**src/rtl/relu_quant_maxpool.sv**
```systemverilog
// ReLU + round-half-up requantization + 2x2 stride-2 max pooling over a raster conv stream.
// Optional macro SAT_COUNT_EN adds sat_count, a per-frame count of saturated samples.
module relu_quant_maxpool #(
    parameter int ACC_WIDTH  = 29,
    parameter int DATA_WIDTH = 8,
    parameter int ROW_LEN    = 220,
    parameter int NUM_ROWS   = 220,
    parameter int SHIFT      = 8
) (
    input  logic                        clk,
    input  logic                        rst,
    input  logic signed [ACC_WIDTH-1:0] conv_in,
    input  logic                        conv_in_valid,
    output logic [DATA_WIDTH-1:0]       pool_out,
    output logic                        pool_out_valid,
    output logic                        frame_done
`ifdef SAT_COUNT_EN
    ,
    output logic [15:0]                 sat_count
`endif
);
    localparam int CW   = (ROW_LEN  > 1) ? $clog2(ROW_LEN)  : 1;
    localparam int RW   = (NUM_ROWS > 1) ? $clog2(NUM_ROWS) : 1;
    localparam int HALF = ROW_LEN / 2;
    localparam int LW   = (HALF > 1) ? $clog2(HALF) : 1;
    localparam logic [ACC_WIDTH:0] RND  = {{ACC_WIDTH{1'b0}}, 1'b1} << (SHIFT - 1);
    localparam logic [ACC_WIDTH:0] QMAX = {{(ACC_WIDTH+1-DATA_WIDTH){1'b0}}, {DATA_WIDTH{1'b1}}};

    logic [ACC_WIDTH:0]    sum, t;
    logic                  neg, over;
    logic [DATA_WIDTH-1:0] q_next, q;
    logic                  q_valid;
`ifdef SAT_COUNT_EN
    logic                  q_over;
`endif

    // One extra bit of headroom keeps the rounding add from wrapping.
    always_comb begin
        neg    = conv_in[ACC_WIDTH-1];
        sum    = {1'b0, conv_in} + RND;
        t      = sum >> SHIFT;
        over   = !neg && (t > QMAX);
        q_next = neg ? '0 : (over ? '1 : t[DATA_WIDTH-1:0]);
    end

    always_ff @(posedge clk or negedge rst) begin
        if (!rst) begin
            q       <= '0;
            q_valid <= 1'b0;
`ifdef SAT_COUNT_EN
            q_over  <= 1'b0;
`endif
        end else begin
            q_valid <= conv_in_valid;
            if (conv_in_valid) begin
                q <= q_next;
`ifdef SAT_COUNT_EN
                q_over <= over;
`endif
            end
        end
    end

    logic [CW-1:0]         col;
    logic [RW-1:0]         row;
    logic [DATA_WIDTH-1:0] hold, m, lb_rd;
    logic [LW-1:0]         lb_idx;
    logic                  last_col, last_row;
    logic [DATA_WIDTH-1:0] linebuf [HALF];

    assign last_col = (col == CW'(ROW_LEN - 1));
    assign last_row = (row == RW'(NUM_ROWS - 1));
    assign lb_idx   = LW'(col >> 1);
    assign m        = (q > hold) ? q : hold;
    assign lb_rd    = linebuf[lb_idx];

    // An odd trailing column or row never reaches an odd/odd position, so it is dropped naturally.
    always_ff @(posedge clk or negedge rst) begin
        if (!rst) begin
            col            <= '0;
            row            <= '0;
            hold           <= '0;
            pool_out       <= '0;
            pool_out_valid <= 1'b0;
            frame_done     <= 1'b0;
        end else begin
            pool_out_valid <= 1'b0;
            frame_done     <= 1'b0;
            if (q_valid) begin
                if (!col[0]) begin
                    hold <= q;
                end else if (row[0]) begin
                    pool_out       <= (lb_rd > m) ? lb_rd : m;
                    pool_out_valid <= 1'b1;
                end
                if (last_col && last_row)
                    frame_done <= 1'b1;
                if (last_col) begin
                    col <= '0;
                    row <= last_row ? '0 : row + 1'b1;
                end else begin
                    col <= col + 1'b1;
                end
            end
        end
    end

    // Written in even rows, read in odd rows: no reset needed.
    always_ff @(posedge clk) begin
        if (q_valid && col[0] && !row[0])
            linebuf[lb_idx] <= m;
    end

`ifdef SAT_COUNT_EN
    always_ff @(posedge clk or negedge rst) begin
        if (!rst)
            sat_count <= '0;
        else if (q_valid) begin
            if (col == '0 && row == '0)
                sat_count <= {15'd0, q_over};
            else if (q_over && sat_count != 16'hFFFF)
                sat_count <= sat_count + 16'd1;
        end
    end
`endif

endmodule

```
**config.mk**
```make
export PLATFORM = asap7
export DESIGN_NAME = relu_quant_maxpool
export DESIGN_NICKNAME = d
export VERILOG_FILES = /design/src/rtl/relu_quant_maxpool.sv
export SDC_FILE = /design/constraint.sdc
export NUM_CORES = 1
export LEC_CHECK = 0
export ABC_AREA = 1
export BUFFER_PORTS_ARGS = -buffer_cell BUFx4_ASAP7_75t_R
export CAP_MARGIN = 25
export CORE_MARGIN = 1.5
export CORE_UTILIZATION = 45
export CORNER = TC
export CTS_BUF_LIST = BUFx4_ASAP7_75t_R
export DETAILED_ROUTE_END_ITERATION = 10
export GPL_ROUTABILITY_DRIVEN = 0
export PLACE_DENSITY = 0.75
export SLEW_MARGIN = 0
export SYNTH_ARGS = -nofsm -noshare
export SYNTH_HDL_FRONTEND = slang
export SYNTH_SLANG_ARGS = --single-unit
```
**constraint.sdc**
```tcl
# times in ps, capacitances in fF
create_clock -name clk -period 448 [get_ports clk]
set_clock_uncertainty 5 [all_clocks]
set_input_delay 44.8 -clock clk [delete_from_list [all_inputs] [get_ports clk]]
set_output_delay 44.8 -clock clk [all_outputs]
set_load 3 [all_outputs]
```
==> flow_summary.toml, run 1 <==
[final_layout]
area_growth_pct = 8.35
diodes = 0
fin_util_pct = 49.2
finalNonFillerCells = 6125
fin_nets = 5692
layout-drive-gt1-share_pct = 20.5
final_cell_mix = "NOR2x1 (1,236), AO21x1 (986), DFFHQNx1 (880)"
final_common_cell = "NOR2x1"

[setup_path]
cp_common_cell = "OAI21x1"
critical-path-max-stage-delay_ps = 69
path_max_fanout = 42
crit_arrival_ps = 617
endpoint_kind = "register"
cp.required_ps = 553
cp-start-kind = "register"
crit_buf_inv = 3
critical_path.top_delay_family = "simple AND/OR/NAND/NOR gates"
slowest_stage = "DFFASRHQNx1"
critical_path_class = "reg -> reg"
path_cells = "BUFx10 -> BUFx12f -> AND2x2 -> OR3x1 -> NAND2x1 -> OAI21x1 -> NAND2x1 -> NOR2x1 -> AOI21x1 -> BUFx6f -> AOI21x1 -> OAI21x1 -> AOI21x1 -> OAI21x1 -> NAND2x2 -> AND2x2 -> OAI21x1"

[timing]
rsz0062_at_grt = "yes"
worstMarginPinSlew_ps = 290
period_needed_ps = 512
drv_slew = 0
setup_ws_ps = -63.7
setup_viol_count_final = 53
hold_viol = 0
period_share_pct = 114
holdWs_ps = 19.1
max_freq_ghz = 1.95
max_slew_margin_pct = 9.42

[synthesis]
yosysTopAreaCellShare_pct = 37.6
syn_inst = 5422
ys_seq_area_share_pct = 40.0
ys_seq_elements = 923
synth.area.top_cells = "DFFHQNx1 (38%), NOR2x1 (16%), AO21x1 (13%)"
synth.largest_area_cell = "DFFHQNx1"
synth_cell_types = 40
syn_avg_cell_area_um2 = 0.126
netlist_area_um2 = 682
ys_warn_count = 1

[global_route]
grt_pass1_wl_mm = 23.6
gr-total-overflow = 0
grt_max_degree = 112
grt_pass1_vias = 41800
grt_use_total_pct = 10.6

[floorplan]
dieArea_mm2 = 0.00176
initial_utilization_pct = 45.4
io_pins = 42
coreArea_mm2 = 0.00150
die_y_um = 41.9
row_count = 143
dieWidth_um = 41.9

[routing]
vias_per_cell = 7.72
route.m3.wl_mm = 7.52
drt-wirelength-per-cell_um = 2.58
m4_length_mm = 1.86
ant_nets = 0
drt_wl_total_mm = 15.8
wl_m2_mm = 6.06
remaining_drc_errors = 0
drt_iter0_markers = 858
drt-pass1-iter-count = 4
vias = 47300

[cts]
htreeDepth = 4
clock_latency_ps = 133
tritoncts = "done"
clock_tree.root_cell = "BUFx4"
cts_buffers = 161
cts_buffer_depth = 3
clk_pin_slew_ps = 20
clkSinkCount = 923

[job]
max-cap-violations = 0

[place]
place_inst = 5778
dp_hpwl_mm = 10.3
port-buffer-count = 34

[min_path]
hold_class = "in -> reg"

[outcome]
outcome = "finished with violations"
violations = "setup timing"

[pwr]
p_leak_uw = 0.655
ir_drop_uv = 9390
p_per_area_mw_per_mm2 = 15700
## cell usage after synthesis (all sizes together)
library cell,instances
AO22,8
OR4,3
INV,211
NAND2,546
XOR2,9
XNOR2,2
OAI22,66
OA21,8
BUF,388
AND5,3
AND4,1
OR5,1
AND2,428
OA211,3
AOI21,91
AO21,988
DFFHQN,880
AOI22,5
OAI21,224
NAND3,110
AOI211,42
AO31,1
OR2,5
DFFASRHQN,43
AND3,28
NOR2,1240
TIEHI,1
NOR3,17
OR3,70
## cell type report
cell class	instances	area [um^2]
repair inverters	1	0.146
clock inverters	38	2.51
well taps	358	10.4
multi-input cells	3900	371
flip-flops and latches	923	273
tie cells	43	1.88
inverters	211	9.74
fillers	7121	762
clock buffers	232	23.7
repair buffers	419	47.0
## cell families after synthesis
family / Yosys count / synth area share [%]
AO/OA/AOI/OAI: 1436 / 21.0
AND/OR/NAND/NOR: 2452 / 32.9
other: 1 / 0.00641
flip-flops: 923 / 40.0
XOR/XNOR: 11 / 0.259
buffers and inverters: 599 / 5.77
## repair_timing
item                                    CTS  global route
hold buffers                             49             2
endpoints found under the hold margin    52             2
pin swaps                                18            11
setup buffers                            15             6
endpoints found under the setup margin   43           246
resized for setup                        48            23
gates cloned                              4             1
## per-stage QoR
step	power [uW]	setup slack, ps	cell area [um^2]	setup TNS (ps)
2_1_floorplan	8250	-4.68	685	-25.1
3_3_place_gp	9570	-58.3	703	-398
3_5_place_dp	9590	-62.9	703	-429
4_1_cts	11500	-51.2	737	-350
5_1_grt	12000	-72.7	739	-2168
6_report	11600	-63.7	739	-2111
## report_power, final
| group | leakage, uW | switching (uW) | internal (uW) |
|---|---|---|---|
| Clock | 0.0301 | 919 | 939 |
| Combinational | 0.429 | 3850 | 2470 |
| Sequential | 0.196 | 306 | 3150 |
| Total | 0.655 | 5070 | 6560 |
## sequential cells by signal (all words and copies together) (netlist names)
name,count
col,8
frame_done,1
hold,8
linebuf,880
pool_out,8
pool_out_valid,1
q,8
q_valid,1
row,8
## layer usage
layer	track usage (%)	up-vias	share of wire [%]
M2	25.8	25900	38
M7	0	-	0
M1	-	18000	-
M5	2.04	0	2.3
M4	2.48	337	12
M6	0	0	0
M3	21.3	2991	48
## final timing paths
check                                        start                       to  slack (ps)  cells after the start
max in group asynchronous                      rst       col[1]$_DFFE_PN0P_         336                      6
max                             col[1]$_DFFE_PN0P_  pool_out[0]$_DFFE_PN0P_         -64                     17
min                                    conv_in[28]         q[4]$_DFFE_PN0P_          19                      7
max reg2reg                     col[1]$_DFFE_PN0P_  pool_out[0]$_DFFE_PN0P_         -64                     17
min reg2reg                pool_out[4]$_DFFE_PN0P_  pool_out[4]$_DFFE_PN0P_          64                      2
min in group asynchronous                      rst       row[7]$_DFFE_PN0P_          25                      6
## worst min-delay path: stages
cell    delay (ps)
BUFx2           13
BUFx4           22
BUFx2           18
NOR2x1          10
BUFx2           25
AO22x1          21
BUFx2           18
Note: power is estimated with default switching activity, not from simulation.
==> inputs of run 2 (changes only) <==
--- a/config.mk
+++ b/config.mk
@@ -9,12 +9,13 @@
 export BUFFER_PORTS_ARGS = -buffer_cell BUFx4_ASAP7_75t_R
 export CAP_MARGIN = 25
 export CORE_MARGIN = 1.5
-export CORE_UTILIZATION = 45
+export CORE_UTILIZATION = 59
 export CORNER = TC
 export CTS_BUF_LIST = BUFx4_ASAP7_75t_R
 export DETAILED_ROUTE_END_ITERATION = 10
 export GPL_ROUTABILITY_DRIVEN = 0
-export PLACE_DENSITY = 0.75
+export PLACE_DENSITY = 0.9
+export SKIP_CTS_REPAIR_TIMING = 1
 export SLEW_MARGIN = 0
 export SYNTH_ARGS = -nofsm -noshare
 export SYNTH_HDL_FRONTEND = slang
==> run 2 against run 1 <==
  * The flow still finishes with violations (setup timing)
  * Worst setup slack worse by 8.3 ps
  * Clock-buffer cell count down 18
  * First-iteration DRC count down 2.7%
  * Sequential share of layout area up 0.23 points
  * Register-to-register slack worse by 8 ps
  * Non-clock buffer count up 7
  * Cell area down 0.63%
  * Global-route usage up 2.4 points
  * Utilization up 15 points
  * Critical path type unchanged
  * Critical endpoint is now pool_out[2]$_DFFE_PN0P_
  * Highest routed layer is now M6
==> flow_summary.toml, run 2 (same netlist as run 1, synthesis figures left out) <==
[routing]
vias_per_cell = 7.79
drt_wl_total_mm = 15.2
vias = 47200
ant_nets = 0
remaining_drc_errors = 0
drt_iter0_markers = 835
drt-pass1-iter-count = 6
drt-wirelength-per-cell_um = 2.51

[min_path]
hold_class = "in -> reg"
min_from = "conv_in[15]"

[setup_path]
crit_arrival_ps = 620
critical_path_class = "reg -> reg"
path_max_fanout = 15
cp.required_ps = 548
endpoint_kind = "register"
cp-start-kind = "register"
crit_path_start = "col[2]$_DFFE_PN0P_"
reg2reg_from = "col[2]$_DFFE_PN0P_"

[final_layout]
regMostFlops = "linebuf"
diodes = 0
final_cell_mix = "NOR2x1 (1,236), AO21x1 (987), DFFHQNx1 (880)"
fill_cells = 5050
layout-drive-gt1-share_pct = 20.3
final_common_cell = "NOR2x1"
largest_reg_flops = 880
fin_nets = 5694
finalNonFillerCells = 6058
area_growth_pct = 7.67

[cts]
clock_tree.root_cell = "BUFx4"
cts_buffers = 157
cts_buffer_depth = 3
clk_pin_slew_ps = 19
tritoncts = "done"
htreeDepth = 4
clkSinkCount = 923
clock_latency_ps = 132

[place]
port-buffer-count = 34
place_inst = 5743
dp_hpwl_mm = 10.1

[global_route]
grt_pass1_wl_mm = 22.6
gr-total-overflow = 0
grt_max_degree = 112
grt_use_total_pct = 13.0
grt_pass1_vias = 42100

[timing]
setup_ws_ps = -72.1
setup_viol_count_final = 15
max_slew_margin_pct = 21.8
drv_slew = 0
period_share_pct = 116
worstMarginPinSlew_ps = 250
rsz0062_at_grt = "yes"
max_freq_ghz = 1.92
period_needed_ps = 520
hold_viol = 0

[pwr]
power.share.switching_pct = 43.5
pwr-share-seq_pct = 30.3
clock_power_share_pct = 15.2
finalPower_uw = 11400
cellInternalPower_uw = 6460
ir_drop_uv = 8850
p_comb_share_pct = 54.5
p_per_area_mw_per_mm2 = 15600
p_leak_uw = 0.649
switchingPower_uw = 4980

[floorplan]
dieArea_mm2 = 0.00137
row_count = 125
dieWidth_um = 37.0
coreArea_mm2 = 0.00115
initial_utilization_pct = 59.5
die_y_um = 37.0
io_pins = 42

[job]
max-cap-violations = 0

[outcome]
outcome = "finished with violations"
violations = "setup timing"
## run 2: cell types whose count changed in the layout (fill, tap and decap cells not counted), moves of 3 or more
cell | before | now
NAND2x2 | 17 | 22
AND2x2 | 424 | 421
BUFx3 | 212 | 242
NAND2x1 | 530 | 525
BUFx4 | 269 | 250
INVx2 | 31 | 25
BUFx6f | 83 | 74
AND2x4 | 4 | 7
BUFx2 | 51 | 48
INVx4 | 8 | 4
BUFx12f | 23 | 12
## run 2: path summary, 6_finish.rpt
kind | to | slack [ps] | cells after the start
min in group asynchronous | hold[0]$_DFFE_PN0P_ | 19 | 5
worst max register to register | pool_out[2]$_DFFE_PN0P_ | -72 | 19
worst min-delay path | q[7]$_DFFE_PN0P_ | 14 | 6
max in group asynchronous | col[5]$_DFFE_PN0P_ | 362 | 5
worst min register to register | linebuf[90][1]$_DFFE_PP_ | 66 | 2
worst max-delay path | pool_out[2]$_DFFE_PN0P_ | -72 | 19
## run 2: metal layers
layer	GRT usage, %	part of all wire (%)	wire (um)	up-vias
M2	29.9	33	5010	25300
M5	2.64	2.6	394	2
M7	0	0	0	-
M3	27.2	50	7590	3524
M6	0	0.020	3	0
M4	3.13	15	2230	389
M1	-	-	-	18000
## run 2: final cells by class
class	instances	area [um^2]	share of cell area [%]
Inverter	211	9.90	1.35
Timing Repair Buffer	426	45.5	6.20
Tap cell	313	9.13	1.24
Multi-Input combinational cell	3900	371	50.6
Clock inverter	28	1.78	0.242
Clock buffer	214	21.8	2.97
Sequential cell	923	273	37.2
Tie cell	43	1.88	0.256
## run 2: worst max-delay path: stages, from the launching register on
cell and delay [ps]:
DFFASRHQNx1 78, INVx2 32, BUFx6f 23, BUFx3 20, BUFx12f 21, OAI21x1 24, AOI21x1 16, OAI21x1 16
NAND3x1 29, NOR2x1 18, NOR2x1 23, NAND3x1 19, NAND2x1 16, NOR2x1 21, NAND2x2 20, INVx2 11
NAND2x2 19, NAND2x2 22, AND2x4 30, OAI21x1 12
## run 2: metrics by stage
| step | setup slack (ps) | TNS, ps | utilization (%) | hold slack [ps] | area [um^2] |
|---|---|---|---|---|---|
| detailed placement | -56.9 | -2128 | 61.1 | 53.5 | 701 |
| CTS | -60.3 | -3091 | 63.2 | -88.3 | 725 |
| floorplan | -4.68 | -25.1 | - | 18.6 | 685 |
| global placement | -51.6 | -1582 | 61.1 | 53.2 | 701 |
| finish | -72.1 | -477 | 64.1 | 13.7 | 734 |
| global route | -86.3 | -739 | 64.1 | 3.70 | 734 |
## run 2: power by group through the flow
stage	combinational, uW	clock (uW)	sequential [uW]
3_5_place_dp	5940	0	3550
5_1_grt	6430	1820	3490
3_3_place_gp	5890	0	3550
6_report	6230	1740	3470
2_1_floorplan	4740	0	3520
4_1_cts	5960	1730	3470
==> inputs of run 3 (changes only) <==
==> constraint.sdc (replaced) <==
# times in ps, capacitances in fF
create_clock -name clk -period 476 [get_ports clk]
set_clock_uncertainty 5 [all_clocks]
set_input_delay 47.6 -clock clk [delete_from_list [all_inputs] [get_ports clk]]
set_output_delay 47.6 -clock clk [all_outputs]
set_load 3 [all_outputs]
==> run 3 against run 2 <==
  * Sequential cell count is the same
  * Combinational power shrank 5.8%
  * Clock power fell by 7%
  * Via count is 0.65% lower
  * Global-route usage down 0.13 points
  * Register-to-register slack improved by 16 ps
  * The flow finishes with violations (slew limit, setup timing)
  * Clock-buffer cell count decreased by 5
  * Non-clock buffer count rose by 4
  * Critical path type unchanged
==> flow_summary.toml, run 3 (same netlist as run 1, synthesis figures left out) <==
[pwr]
p_leak_uw = 0.650
clock_power_share_pct = 15.0
ir_drop_uv = 14300
cellInternalPower_uw = 6080
p_per_area_mw_per_mm2 = 14700
pwr-share-seq_pct = 30.3
switchingPower_uw = 4660
finalPower_uw = 10700
p_comb_share_pct = 54.7
power.share.switching_pct = 43.4

[outcome]
outcome = "finished with violations"
violations = "slew limit, setup timing"

[place]
placed_cell_area_um2 = 703
port-buffer-count = 34
place_inst = 5758
dp_hpwl_mm = 9.82

[cts]
tritoncts = "done"
cts_buffer_depth = 3
clock_tree.root_cell = "BUFx4"
clk_pin_slew_ps = 18
cts_buffers = 155
htreeDepth = 4
clock_latency_ps = 128
clkSinkCount = 923

[final_layout]
final_cell_mix = "NOR2x1 (1,237), AO21x1 (987), DFFHQNx1 (880)"
regMostFlops = "linebuf"
fin_nets = 5697
layout-drive-gt1-share_pct = 20.0
area_growth_pct = 7.52
final_common_cell = "NOR2x1"
stdcell_area_um2 = 733
finalNonFillerCells = 6060
largest_reg_flops = 880
diodes = 0

[timing]
max_slew_margin_pct = -19.4
timing.setup.tns_ps = -1564
worstMarginPinSlew_ps = 382
rsz0062_at_grt = "yes"
period_share_pct = 112
setup_viol_count_final = 55
period_needed_ps = 532
setup_ws_ps = -55.9
hold_viol = 0
drv_slew = 40
max_freq_ghz = 1.88

[setup_path]
critical_path.top_delay_family = "simple AND/OR/NAND/NOR gates"
critical-path-max-stage-delay_ps = 71
crit_arrival_ps = 634
slowest_stage = "DFFASRHQNx1"
cp-start-kind = "register"
path_max_fanout = 47
crit_buf_inv = 5
cp.required_ps = 578
path_cells = "BUFx6f -> BUFx24 -> BUFx6f -> NAND2x1 -> NAND3x1 -> NAND2x1 -> OAI21x1 -> NAND3x1 -> NOR2x1 -> NOR2x1 -> NAND3x1 -> NAND2x1 -> NOR2x1 -> NAND2x2 -> INVx2 -> NAND2x2 -> NAND2x1 -> BUFx3 -> AND2x4 -> OAI21x1"
cp_common_cell = "NAND2x1"
critical_path_class = "reg -> reg"
endpoint_kind = "register"

[routing]
ant_nets = 0
vias = 46900
drt-wirelength-per-cell_um = 2.46
remaining_drc_errors = 0
drt-pass1-iter-count = 6
drt_iter0_markers = 815
drt_wl_total_mm = 14.9
vias_per_cell = 7.73
route.m3.wl_mm = 7.39
m4_length_mm = 2.28
wl_m2_mm = 4.84

[floorplan]
row_count = 125
die_y_um = 37.0
initial_utilization_pct = 59.5
coreArea_mm2 = 0.00115
dieWidth_um = 37.0
io_pins = 42
dieArea_mm2 = 0.00137

[global_route]
grt_use_total_pct = 12.8
grt_pass1_wl_mm = 22.5
grt_max_degree = 112
gr-total-overflow = 0
grt_pass1_vias = 42500

[min_path]
hold_class = "in -> async"

[job]
max-cap-violations = 0
[run 3: cell count changes in the layout (fill, tap and decap cells not counted), moves of 4 or more]
cell | previous run | this run
NAND2x2 | 22 | 9
BUFx6f | 74 | 88
INVx3 | 13 | 9
INVx2 | 25 | 31
AND2x2 | 421 | 425
NAND2x1 | 525 | 538
BUFx4 | 250 | 246
AND2x4 | 7 | 3
BUFx3 | 242 | 237
[run 3: path summary, 6_finish.rpt]
path | start | to | slack, ps | cells after the start
worst min-delay path | rst | hold[2]$_DFFE_PN0P_ | 9 | 5
worst min register to register | pool_out[6]$_DFFE_PN0P_ | pool_out[6]$_DFFE_PN0P_ | 64 | 2
min in group clk | conv_in[7] | q[1]$_DFFE_PN0P_ | 20 | 7
worst max-delay path | col[1]$_DFFE_PN0P_ | pool_out[4]$_DFFE_PN0P_ | -56 | 20
worst max register to register | col[1]$_DFFE_PN0P_ | pool_out[4]$_DFFE_PN0P_ | -56 | 20
max in group asynchronous | rst | col[1]$_DFFE_PN0P_ | 382 | 5
[run 3: metal layers]
metal / share of wire, % / up-vias / GRT usage [%]
M1: - / 18000 / -
M2: 32 / 25100 / 29.6
M3: 50 / 3386 / 26.8
M4: 15 / 369 / 3.33
M5: 2.6 / 6 / 2.56
M6: 0.047 / 0 / 0
M7: 0 / - / 0
[run 3: layout make-up]
cell class | instances | area (um^2)
clock buffers | 209 | 21.3
clock inverters | 30 | 1.81
fillers | 5123 | 413
inverters | 211 | 9.71
multi-input cells | 3900 | 370
flip-flops and latches | 923 | 273
well taps | 313 | 9.13
tie cells | 43 | 1.88
repair buffers | 430 | 46.4
repair inverters | 1 | 0.146
[run 3: worst register-to-register path: stages (launching register included)]
cell	delay, ps
DFFASRHQNx1	71
BUFx6f	33
BUFx24	40
BUFx6f	61
NAND2x1	16
NAND3x1	17
NAND2x1	17
OAI21x1	15
NAND3x1	28
NOR2x1	18
NOR2x1	18
NAND3x1	16
NAND2x1	16
NOR2x1	20
NAND2x2	20
INVx2	11
NAND2x2	17
NAND2x1	21
BUFx3	25
AND2x4	18
OAI21x1	11
[run 3: metrics by stage]
step           setup slack [ps]  hold slack (ps)  util (%)
4_1_cts                   -42.4            -85.1      63.3
6_report                  -55.9             9.14      64.0
3_3_place_gp              -33.8             56.3      61.3
2_1_floorplan              11.2             21.4         -
5_1_grt                   -63.2            -1.19      64.0
3_5_place_dp              -41.2             56.7      61.3
[run 3: power by group through the flow]
stage / logic, uW / clock network (uW) / registers (uW)
after floorplan: 4410 / 0 / 3310
after global placement: 5600 / 0 / 3330
after detailed placement: 5650 / 0 / 3340
after CTS: 5660 / 1600 / 3260
after global routing: 6070 / 1690 / 3280
final: 5870 / 1610 / 3260
